File: config.mk
export PLATFORM = asap7
export DESIGN_NAME = spi_uart_arbiter
export DESIGN_NICKNAME = d
export VERILOG_FILES = /design/src/rtl/spi_uart_arbiter.sv
export SDC_FILE = /design/constraint.sdc
export NUM_CORES = 1
export LEC_CHECK = 0
export ABC_CLOCK_PERIOD_IN_PS = 730
export BUFFER_PORTS_ARGS = -buffer_cell BUFx2_ASAP7_75t_R
export CORE_ASPECT_RATIO = 1.1
export CORE_UTILIZATION = 55
export CORNER = TC
export DETAILED_ROUTE_END_ITERATION = 6
export PLACE_DENSITY_LB_ADDON = 0.25
export SETUP_SLACK_MARGIN = 2.0
export SYNTH_ARGS = -nofsm -noshare
export SYNTH_HDL_FRONTEND = slang
export SYNTH_SLANG_ARGS = --single-unit
File: constraint.sdc
# times in ps, capacitances in fF
create_clock -name clk -period 730 [get_ports clk]
set_clock_uncertainty 15 [all_clocks]
set_input_delay 73 -clock clk [delete_from_list [all_inputs] [get_ports clk]]
set_output_delay 73 -clock clk [all_outputs]
set_load 2 [all_outputs]
File: src/rtl/spi_uart_arbiter.sv
// spi_uart_arbiter
// Merges sniffed SPI bytes and command-parser replies into one UART byte
// stream. SPI bytes are buffered in a FIFO and SLIP-framed: each chip-select
// transaction ends with a C0 delimiter, and C0/DB data bytes are escaped as
// DB DC / DB DD. Parser bytes go out unframed, only while no SPI frame is open
// or waiting to drain. SPI traffic has priority; SPI bytes lost to a full FIFO
// are counted in a saturating counter.
//
// Ports:
//   clk, rst_n          system clock, asynchronous active-low reset
//   spi_cs              raw chip-select (active low, asynchronous to clk)
//   spi_rx_strobe/data  one-cycle pulse with a received SPI byte
//   user_txd_data/strobe/ready  single-byte parser buffer (ready = buffer empty)
//   uart_txd/strobe     registered byte + one-cycle pulse to the UART
//   uart_txd_ready      UART can take a byte
//   drop_count          saturating count of dropped SPI bytes
//   dbg_state_o         encoder FSM state (0 = IDLE, 1 = ESC)
//
// Handshakes: the UART side is strobe/ready; a byte is issued only when
// uart_txd_ready is high and no byte was issued the cycle before (the UART
// ready is registered, so it lags one cycle). The parser side may strobe only
// while user_txd_ready is high; a strobe while full overwrites the buffer.

module spi_uart_arbiter #(
  parameter int FIFO_DEPTH = 16,
  parameter int DROP_BITS  = 8
) (
  input  logic                 clk,
  input  logic                 rst_n,
  input  logic                 spi_cs,
  input  logic                 spi_rx_strobe,
  input  logic [7:0]           spi_rx_data,
  input  logic [7:0]           user_txd_data,
  input  logic                 user_txd_strobe,
  output logic                 user_txd_ready,
  output logic [7:0]           uart_txd,
  output logic                 uart_txd_strobe,
  input  logic                 uart_txd_ready,
  output logic [DROP_BITS-1:0] drop_count,
  output logic                 dbg_state_o
);

  localparam int AW = $clog2(FIFO_DEPTH);

  typedef enum logic {ST_IDLE = 1'b0, ST_ESC = 1'b1} state_e;

  // Chip-select synchronizer and rising-edge (deselect) detector
  logic cs_sync1_q, cs_sync2_q, cs_prev_q;
  logic deselect;

  // Framing state
  logic frame_active_q, frame_active_d;
  logic marker_pending_q, marker_pending_d;

  // FIFO of {marker, byte}
  logic [8:0]  mem_q [FIFO_DEPTH];
  logic [AW:0] wr_ptr_q, rd_ptr_q;
  logic        fifo_empty, fifo_full;
  logic [8:0]  head;
  logic        data_push, marker_push, push, pop, drop;
  logic [8:0]  push_entry;

  // User buffer
  logic [7:0] user_buf_q;
  logic       user_pending_q;
  logic       user_send;

  // Encoder
  state_e     state_q;
  logic [7:0] esc_byte_q;
  logic [7:0] uart_txd_q;
  logic       uart_strobe_q;
  logic       send_ok;

  logic [DROP_BITS-1:0] drop_q;

  assign deselect   = cs_sync2_q && !cs_prev_q;

  assign fifo_empty = (wr_ptr_q == rd_ptr_q);
  assign fifo_full  = (wr_ptr_q[AW] != rd_ptr_q[AW]) &&
                      (wr_ptr_q[AW-1:0] == rd_ptr_q[AW-1:0]);
  assign head       = mem_q[rd_ptr_q[AW-1:0]];

  assign send_ok    = uart_txd_ready && !uart_strobe_q;
  assign pop        = (state_q == ST_IDLE) && send_ok && !fifo_empty;
  // Parser bytes only go out between frames: nothing buffered, no frame open,
  // no delimiter still waiting for FIFO space.
  assign user_send  = (state_q == ST_IDLE) && send_ok && fifo_empty &&
                      user_pending_q && !frame_active_q && !marker_pending_q;

  // A simultaneous pop frees a slot, so a full FIFO can still accept data.
  assign data_push   = spi_rx_strobe && (!fifo_full || pop);
  assign drop        = spi_rx_strobe && !data_push;
  // The delimiter waits for a cycle with no data push and a free slot.
  assign marker_push = marker_pending_q && !data_push && !fifo_full;
  assign push        = data_push || marker_push;
  assign push_entry  = data_push ? {1'b0, spi_rx_data} : {1'b1, 8'h00};

  always_comb begin
    frame_active_d   = frame_active_q;
    marker_pending_d = marker_pending_q;
    if (marker_push) marker_pending_d = 1'b0;
    // A strobe coinciding with deselect belongs to the closing frame.
    if (deselect && (frame_active_q || spi_rx_strobe)) marker_pending_d = 1'b1;
    if (deselect)           frame_active_d = 1'b0;
    else if (spi_rx_strobe) frame_active_d = 1'b1;
  end

  always_ff @(posedge clk or negedge rst_n) begin
    if (!rst_n) begin
      cs_sync1_q       <= 1'b1;
      cs_sync2_q       <= 1'b1;
      cs_prev_q        <= 1'b1;
      frame_active_q   <= 1'b0;
      marker_pending_q <= 1'b0;
      wr_ptr_q         <= '0;
      rd_ptr_q         <= '0;
      drop_q           <= '0;
      user_buf_q       <= 8'h00;
      user_pending_q   <= 1'b0;
    end else begin
      cs_sync1_q       <= spi_cs;
      cs_sync2_q       <= cs_sync1_q;
      cs_prev_q        <= cs_sync2_q;
      frame_active_q   <= frame_active_d;
      marker_pending_q <= marker_pending_d;
      if (push) wr_ptr_q <= wr_ptr_q + 1'b1;
      if (pop)  rd_ptr_q <= rd_ptr_q + 1'b1;
      if (drop && (drop_q != {DROP_BITS{1'b1}})) drop_q <= drop_q + 1'b1;
      if (user_txd_strobe) begin
        user_buf_q     <= user_txd_data;
        user_pending_q <= 1'b1;
      end else if (user_send) begin
        user_pending_q <= 1'b0;
      end
    end
  end

  // Storage needs no reset: the pointers define which entries are valid.
  always_ff @(posedge clk) begin
    if (push) mem_q[wr_ptr_q[AW-1:0]] <= push_entry;
  end

  always_ff @(posedge clk or negedge rst_n) begin
    if (!rst_n) begin
      state_q       <= ST_IDLE;
      esc_byte_q    <= 8'h00;
      uart_txd_q    <= 8'h00;
      uart_strobe_q <= 1'b0;
    end else begin
      uart_strobe_q <= 1'b0;
      case (state_q)
        ST_IDLE: begin
          if (pop) begin
            uart_strobe_q <= 1'b1;
            if (head[8]) begin
              uart_txd_q <= 8'hC0;
            end else if (head[7:0] == 8'hC0) begin
              uart_txd_q <= 8'hDB;
              esc_byte_q <= 8'hDC;
              state_q    <= ST_ESC;
            end else if (head[7:0] == 8'hDB) begin
              uart_txd_q <= 8'hDB;
              esc_byte_q <= 8'hDD;
              state_q    <= ST_ESC;
            end else begin
              uart_txd_q <= head[7:0];
            end
          end else if (user_send) begin
            uart_strobe_q <= 1'b1;
            uart_txd_q    <= user_buf_q;
          end
        end
        ST_ESC: begin
          if (send_ok) begin
            uart_strobe_q <= 1'b1;
            uart_txd_q    <= esc_byte_q;
            state_q       <= ST_IDLE;
          end
        end
        default: state_q <= ST_IDLE;
      endcase
    end
  end

  assign uart_txd        = uart_txd_q;
  assign uart_txd_strobe = uart_strobe_q;
  assign user_txd_ready  = !user_pending_q;
  assign drop_count      = drop_q;
  assign dbg_state_o     = state_q;

endmodule
==> reports/results.ini, run 1 <==
[logic_synthesis]
syn_avg_cell_area_sq_um = 0.136
synth-seq-area-share_pct = 44.4
synth_area_sq_um = 132
ys_warn_count = 1
yosysUniqueCellTypes = 42
synthCells = 972
synth-seq-cells = 188

[critical_path]
crit_chain = INVx2, OA211x2, OR3x1, AND3x1, AOI211x1, AND4x2, NAND2x2, OA211x2
critPathSlowestCell = DFFASRHQNx1
path_max_fanout = 43
crit_type = reg2reg
crit_family = compound AO/OA/AOI/OAI gates
cp.buffers_inverters = 1
cp.required_ps = 792
worst_setup_path_start_kind = flip-flop
critical_path.most_common_cell = OA211x2
critPathArrivalTime_ps = 652
cp-end-kind = flip-flop
slowest_delay_ps = 141

[pwr]
power.density_nw_per_um2 = 11700
intPower_uw = 1070
p_sw_uw = 591
p_sw_share_pct = 35.5
clockPowerShare_pct = 15.9
p_comb_share_pct = 45.4
power_frac_seq_pct = 38.6
leakage_uw = 0.111
vdd_drop_max_v = 0.00345

[drt]
vias_per_cell = 7.41
dr_wl_m4_microns = 210
wl_m2_microns = 1030
dr_wl_m3_microns = 1240
wire_per_inst_microns = 2.18
highest-signal-layer = M5
drt-pass1-iter-count = 4
drc = 0
final_antenna_net_count = 0
drtIter0Drc = 212
totalWireLength_microns = 2510
vias = 8549

[floorplan]
row_count = 59
start_util_pct = 56.3
fp.coreArea_sq_um = 235
die_w_microns = 16.8
dieArea_sq_um = 306
ios = 41
fp.dieH_microns = 18.3

[cts]
cts_buffers = 17
clkTransAtPathRegs_ps = 19
cts_num_sinks = 188
cts_tree = built
cts.repair.resized = 0
clockBufferDepth = 2
root_buffer = BUFx4
htreeDepth = 4
clk_latency_ps = 87

[hold_path]
min_path_type = in2reg

[global_route]
track_usage_pct = 10.0
grt_max_degree = 65
grt_pass1_wl_microns = 3970
grt_overflow = 0
grt_pass1_vias = 7686

[timing]
final-max-slew-violation-count = 0
setup_tns_ps = 0
rsz0062_at_grt = false
setup_ws_ps = 140
final-setup-viol-count = 0
relSlewSlack_pct = 37.4
worstMarginPinSlew_ps = 200
fin_crit_ps = 590
hold_slack_ps = 1.72
fmax_mhz = 1700
fin_crit_sh_pct = 80.8
hold_viol = 0

[finish]
fin_cells = 1153
fillers = 1228
layout_common_cells = NAND2x1 (153), DFFHQNx1 (144), OA21x2 (129), AO21x1 (94), INVx1 (84)
fin_nets = 1044
diodes = 0
final_common_cell = NAND2x1
layout-drive-gt1-share_pct = 35.2
syn_to_final_growth_pct = 7.59

[outcome]
status = finished, final reports clean

[placement]
port_buffers = 40
gp_congestion = 0.564
place_inst = 1111
place_hpwl_microns = 1660
dp_slack_ps = 152

[run]
drv_cap = 0

power groups by stage:
stage	clock network (uW)	registers, uW	logic (uW)
floorplan	0	632	712
global placement	0	654	746
detailed placement	0	654	750
CTS	266	644	755
global route	275	651	790
finish	265	643	757
area by class of cell:
cell class / count / area (sq um) / share of cell area, %
Sequential cell: 188 / 58.7 / 41.3
Tap cell: 118 / 3.44 / 2.42
Timing Repair Buffer: 52 / 3.99 / 2.81
Clock buffer: 22 / 4.68 / 3.29
Tie cell: 44 / 1.92 / 1.35
Clock inverter: 10 / 1.68 / 1.18
Multi-Input combinational cell: 633 / 64.0 / 45.0
Inverter: 86 / 3.79 / 2.67
metrics by stage:
| step | power, uW | util, % | cell area [sq um] |
|---|---|---|---|
| finish | 1670 | 60.6 | 142 |
| global route | 1720 | 60.6 | 142 |
| CTS | 1660 | 60.6 | 142 |
| detailed placement | 1400 | 57.5 | 135 |
| global placement | 1400 | 57.5 | 135 |
| floorplan | 1340 | - | 134 |
final timing paths:
path	depth (start not counted)	slack [ps]	to	from
min in group asynchronous	1	2	drop_count[3]	rst_n
worst max register to register	8	140	esc_byte_q[0]	rd_ptr_q[0]
worst min-delay path	3	2	dbg_state_o	uart_txd_ready
worst min register to register	1	33	cs_sync2_q	cs_sync1_q
max in group asynchronous	1	606	cs_prev_q	rst_n
worst max-delay path	8	140	esc_byte_q[0]	rd_ptr_q[0]
worst reg2reg max path, stage delays in order, from the launching register on:
cell         delay [ps]
DFFASRHQNx1         141
INVx2               112
OA211x2              91
OR3x1                31
AND3x1               19
AOI211x1             53
AND4x2               60
NAND2x2              19
OA211x2              40
cell families after synthesis:
logic type             Yosys count  synth area share, %
AND/OR/NAND/NOR                300                 21.0
XOR/XNOR                        19                 2.35
AO/OA/AOI/OAI                  314                 25.1
flip-flops                     188                 44.4
buffers and inverters          150                 7.14
other                            1               0.0331
synth_stat cells (all sizes together):
| cell type | instances | area share (%) |
|---|---|---|
| XOR2 | 2 | 0.24 |
| OR2 | 8 | 0.53 |
| AND5 | 1 | 0.22 |
| OA21 | 129 | 10 |
| AOI211 | 1 | 0.13 |
| AO32 | 2 | 0.18 |
| AOI221 | 4 | 0.62 |
| INV | 86 | 2.9 |
| AO222 | 1 | 0.13 |
| NOR2 | 20 | 1.5 |
| OA31 | 1 | 0.17 |
| AOI21 | 5 | 0.44 |
| AO22 | 6 | 0.60 |
| AOI22 | 10 | 1.1 |
| OA211 | 45 | 4.0 |
| OA33 | 5 | 0.55 |
| AND2 | 49 | 3.3 |
| DFFHQN | 144 | 32 |
| OR3 | 13 | 0.86 |
| BUF | 64 | 4.3 |
| AND4 | 3 | 0.24 |
| AO21 | 97 | 6.5 |
| OAI21 | 6 | 0.53 |
| TIEHI | 1 | 0.033 |
| XNOR2 | 17 | 2.1 |
| AND3 | 34 | 2.3 |
| AO221 | 2 | 0.22 |
| NAND2 | 169 | 12 |
| DFFASRHQN | 44 | 13 |
| OR4 | 1 | 0.077 |
| OR5 | 2 | 0.18 |
sequential cells by signal, summed over array words and instances (netlist names):
signal	count
mem_q	144
drop_count	8
uart_txd	8
user_buf_q	8
rd_ptr_q	5
wr_ptr_q	5
esc_byte_q	2
cs_prev_q	1
cs_sync1_q	1
cs_sync2_q	1
dbg_state_o	1
frame_active_q	1
marker_pending_q	1
uart_txd_strobe	1
user_pending_q	1
per-layer routing:
metal / up-vias / global-route usage, %
M1: 3302 / -
M2: 4777 / 24.9
M3: 447 / 20.2
M4: 23 / 2.08
M5: 0 / 1.68
M6: 0 / 0
M7: - / 0
what timing repair did:
item | CTS | global route
hold endpoints to repair | 9 | 0
hold buffers | 10 | 0
setup buffers | 0 | 0
(Power assumes the default switching activity.)
==> run 2: changes to the inputs <==
ABC_AREA = 1   (was unset)
ABC_CLOCK_PERIOD_IN_PS = 535   (was 730)
clock period = 535 ps   (was 730 ps; I/O delays follow)
==> reports/results.ini, run 2 <==
[critical_path]
path_max_fanout = 32
cp.required_ps = 598
worst_setup_path_start_kind = flip-flop
crit_chain = BUFx3, INVx2, AOI21x1, OAI21x1, NAND3x1, INVx1, NAND3x1, AOI21x1
crit_type = reg2reg
r2r-start = rd_ptr_q[2]
critPathSlowestCell = INVx2
critPathArrivalTime_ps = 571
cp-end-kind = flip-flop
startpoint = rd_ptr_q[2]
slowest_delay_ps = 107

[outcome]
status = finished, final reports clean

[pwr]
intPower_uw = 1300
leakage_uw = 0.143
p_sw_share_pct = 50.4
p_comb_share_pct = 55.6
power_frac_seq_pct = 31.7
vdd_drop_max_v = 0.00672
p_sw_uw = 1320
clockPowerShare_pct = 12.7
power.density_nw_per_um2 = 13700
p_total_uw = 2620

[timing]
relSlewSlack_pct = 32.7
worstMarginPinSlew_ps = 215
hold_viol = 0
rsz0062_at_grt = false
final-max-slew-violation-count = 0
fin_crit_sh_pct = 95.0
fin_crit_ps = 508
final-setup-viol-count = 0
setup_tns_ps = 0
fmax_mhz = 1970

[drt]
wire_per_inst_microns = 2.23
drt-pass1-iter-count = 4
drtIter0Drc = 186
final_antenna_net_count = 0
totalWireLength_microns = 3650
vias = 11900
drc = 0
vias_per_cell = 7.28

[cts]
htreeDepth = 4
clk_latency_ps = 89
clockBufferDepth = 2
cts.repair.resized = 0
clkTransAtPathRegs_ps = 20
cts_buffers = 17
root_buffer = BUFx4
cts_tree = built
cts_num_sinks = 188

[logic_synthesis]
syn_avg_cell_area_sq_um = 0.127
synth_common_cells = OAI21x1 (242), INVx1 (198), NAND2x1 (189)
synth_top_area_share_pct = 23.3
ys.flop_type = DFFHQNx1
synth.area.top_cells = DFFHQNx1 (23%), OAI21x1 (16%), NAND3x1 (9.3%)
yosysUniqueCellTypes = 38
async_flop_share_pct = 23.4
synth-seq-area-share_pct = 32.5
synth-seq-cells = 188
synth_top_area_cell = DFFHQNx1
synth_area_sq_um = 180
synthCells = 1422
ys_warn_count = 1
yosysMostFrequentCell = OAI21x1

[run]
drv_cap = 0

[global_route]
grt_pass1_vias = 11000
grt_pass1_wl_microns = 5810
grt_overflow = 0
track_usage_pct = 11.4
grt_max_degree = 94

[finish]
layout_common_cells = OAI21x1 (242), INVx1 (193), NAND2x1 (189), NOR2x1 (171), DFFHQNx1 (144)
largest_register_ffs = 144
fin_nets = 1509
final_common_cell = OAI21x1
diodes = 0
syn_to_final_growth_pct = 6.25
fillers = 1761
final_cell_area_sq_um = 192
layout-drive-gt1-share_pct = 14.3

[placement]
gp_congestion = 0.558
port_buffers = 40
place_area_sq_um = 184
place_hpwl_microns = 2400

[hold_path]
worstHoldStart = user_txd_strobe
min_path_type = in2reg

[floorplan]
fp.coreArea_sq_um = 326
row_count = 70
ios = 41
die_w_microns = 19.3
start_util_pct = 55.4
dieArea_sq_um = 404
fp.dieH_microns = 21.0

[run 2: cell count changes after synthesis, sizes merged, moves of 18 or more]
cell | before | now
OAI21 | 6 | 242
NOR2 | 20 | 178
OA21 | 129 | 6
INV | 86 | 200
NAND3 | 0 | 114
AOI21 | 5 | 84
AO21 | 97 | 19
BUF | 64 | 109
OA211 | 45 | 0
AND2 | 49 | 11
NAND2 | 169 | 204
AND3 | 34 | 16
[run 2: through the flow]
stage	instances	utilization [%]	hold WS [ps]	setup slack, ps
floorplan	1465	-	11.8	140
global placement	1575	56.6	33.4	43.0
detailed placement	1575	56.6	34.3	34.2
CTS	1640	58.9	8.68	28.4
global route	1640	58.9	6.83	5.15
finish	1640	58.9	9.69	26.7
[run 2: worst paths after layout]
kind / to / slack [ps] / cells after the start
worst max-delay path: uart_txd[3] / 27 / 8
worst min-delay path: user_pending_q / 10 / 3
worst max register to register: uart_txd[3] / 27 / 8
worst min register to register: cs_sync2_q / 33 / 1
max in group asynchronous: drop_count[2] / 399 / 4
min in group asynchronous: drop_count[3] / 12 / 3
[run 2: layout make-up]
type	count	area, sq um	share of cell area, %
sequential	188	58.7	30.6
inverter	200	8.88	4.63
timing repair buffer	112	9.32	4.86
tap	140	4.08	2.13
tie	44	1.92	1.00
clock buffer	20	3.99	2.08
multi-input combinational	924	104	54.1
clock inverter	12	1.08	0.563
[run 2: repair_timing]
item	CTS	global route
setup endpoints to repair	0	0
setup buffers	0	0
hold buffers	33	0
endpoints found under the hold margin	52	0
[run 2: logic make-up after synthesis]
group,after synthesis,share of synthesized area (%)
simple gates,546,32.8
compound gates,362,23.3
buf+inv,309,9.96
flops,188,32.5
xor+xnor,16,1.45
other cells,1,0.0242
[run 2: worst max-delay path, delay by kind of cell (launching register included)]
kind	cells	cell delay [ps]
compound gates	3	68
buf+inv	3	230
flops	1	66
simple gates	2	110
[run 2: power by group through the flow]
stage	Sequential, uW	Clock (uW)	Combinational [uW]
5_1_grt	841	346	1520
6_report	830	332	1450
3_3_place_gp	845	0	1440
2_1_floorplan	823	0	1320
3_5_place_dp	847	0	1450
4_1_cts	831	335	1450
[run 2: per-layer routing]
layer | vias to the layer above | GRT usage, % | routed length [microns]
M7 | - | 0 | 0
M6 | 0 | 0 | 0
M5 | 0 | 1.54 | 31
M4 | 32 | 1.99 | 294
M3 | 534 | 24.6 | 1920
M2 | 6801 | 27.1 | 1400
M1 | 4577 | - | -
==> run 3: changes to the inputs <==
ABC_CLOCK_PERIOD_IN_PS = 460   (was 535)
CORE_UTILIZATION = 41   (was 55)
clock period = 460 ps   (was 535 ps; I/O delays follow)
==> reports/results.ini, run 3 (same netlist as run 2, synthesis figures left out) <==
[floorplan]
start_util_pct = 41.4
ios = 41
fp.dieH_microns = 24.0
dieArea_sq_um = 528
row_count = 81
fp.coreArea_sq_um = 436
die_w_microns = 22.0

[drt]
wl_m2_microns = 1560
dr_wl_m3_microns = 2040
wire_per_inst_microns = 2.31
drc = 0
drtIter0Drc = 236
dr_wl_m4_microns = 218
totalWireLength_microns = 3880
vias_per_cell = 7.04
highest-signal-layer = M5
final_antenna_net_count = 0
vias = 11800
drt-pass1-iter-count = 4

[cts]
cts_buffers = 17
clockBufferDepth = 2
cts_num_sinks = 188
clkTransAtPathRegs_ps = 15
cts_tree = built
root_buffer = BUFx8
cts.repair.resized = 0
clk_latency_ps = 82
htreeDepth = 4

[critical_path]
crit_type = reg2reg
worst_setup_path_start_kind = flip-flop
cp-end-kind = flip-flop
path_max_fanout = 23
critPathArrivalTime_ps = 472
cp.required_ps = 503

[finish]
diodes = 0
layout-drive-gt1-share_pct = 15.2
final_common_cell = OAI21x1
fillers = 2261
largest_register_ffs = 144
fin_nets = 1526
syn_to_final_growth_pct = 9.02
layout_common_cells = OAI21x1 (242), INVx1 (193), NAND2x1 (189), NOR2x1 (171), DFFHQNx1 (144)

[placement]
place_hpwl_microns = 2630
port_buffers = 40
dp_slack_ps = 31.9
gp_congestion = 0.552

[outcome]
status = finished, final reports clean

[run]
drv_cap = 0

[timing]
fin_crit_ps = 429
rsz0062_at_grt = false
final-setup-viol-count = 0
worstMarginPinSlew_ps = 199
setup_ws_ps = 31.1
fin_crit_sh_pct = 93.2
final-max-slew-violation-count = 0
fmax_mhz = 2330
hold_slack_ps = 0.181
relSlewSlack_pct = 37.7
setup_tns_ps = 0
hold_viol = 0

[global_route]
grt_pass1_wl_microns = 6040
track_usage_pct = 9.11
grt_pass1_vias = 11000
grt_max_degree = 45
grt_overflow = 0

[pwr]
leakage_uw = 0.151
vdd_drop_max_v = 0.00572
power.density_nw_per_um2 = 16400

[hold_path]
min_path_type = in2async

## run 3: repair_timing
action,in CTS,in global routing
endpoints found under the hold margin,52,0
hold buffers,30,0
setup buffers,0,0
## run 3: layout make-up
class / count / area (sq um) / area share, %
inverters: 200 / 8.88 / 4.52
flip-flops and latches: 188 / 58.7 / 29.8
clock inverters: 7 / 0.612 / 0.311
tie cells: 44 / 1.92 / 0.979
repair buffers: 129 / 11.4 / 5.81
well taps: 162 / 4.72 / 2.40
clock buffers: 25 / 6.71 / 3.41
multi-input cells: 924 / 104 / 52.7
## run 3: final timing paths
kind / slack, ps / start / cells after the start / endpoint
min in group clk: 4 / spi_cs / 4 / cs_sync1_q
worst max-delay path: 31 / rd_ptr_q[0] / 12 / uart_txd[0]
worst min-delay path: 0.2 / rst_n / 2 / drop_count[0]
worst min register to register: 33 / cs_sync1_q / 1 / cs_sync2_q
max in group asynchronous: 337 / rst_n / 2 / cs_sync1_q
worst max register to register: 31 / rd_ptr_q[0] / 12 / uart_txd[0]
## run 3: routing by layer
metal / track usage [%] / up-vias
M4: 1.34 / 35
M1: - / 4613
M2: 21.2 / 6759
M5: 1.75 / 0
M6: 0 / 0
M7: 0 / -
M3: 19.7 / 416
## run 3: power by group
part	switching (uW)	leakage, uW	internal [uW]
combinational	1220	0.0996	525
clock	205	0.0111	312
sequential	137	0.0402	827
total	1570	0.151	1670
## run 3: through the flow
stage	area (sq um)	utilization (%)	cells	total power [uW]
2_1_floorplan	182	-	1465	2490
3_3_place_gp	187	42.9	1617	2720
3_5_place_dp	187	42.9	1617	2730
4_1_cts	197	45.1	1679	3250
5_1_grt	197	45.1	1679	3350
6_report	197	45.1	1679	3230
## run 3: worst max-delay path: stages (launching register included)
cell and delay (ps):
DFFASRHQNx1 83, BUFx6f 36, BUFx3 60, NOR2x1 33, INVx1 17, AOI21x1 12, OAI21x1 18, AOI21x1 16
NOR2x1 22, NAND2x1 13, NOR2x1 21, NAND3x1 25, AOI21x1 17
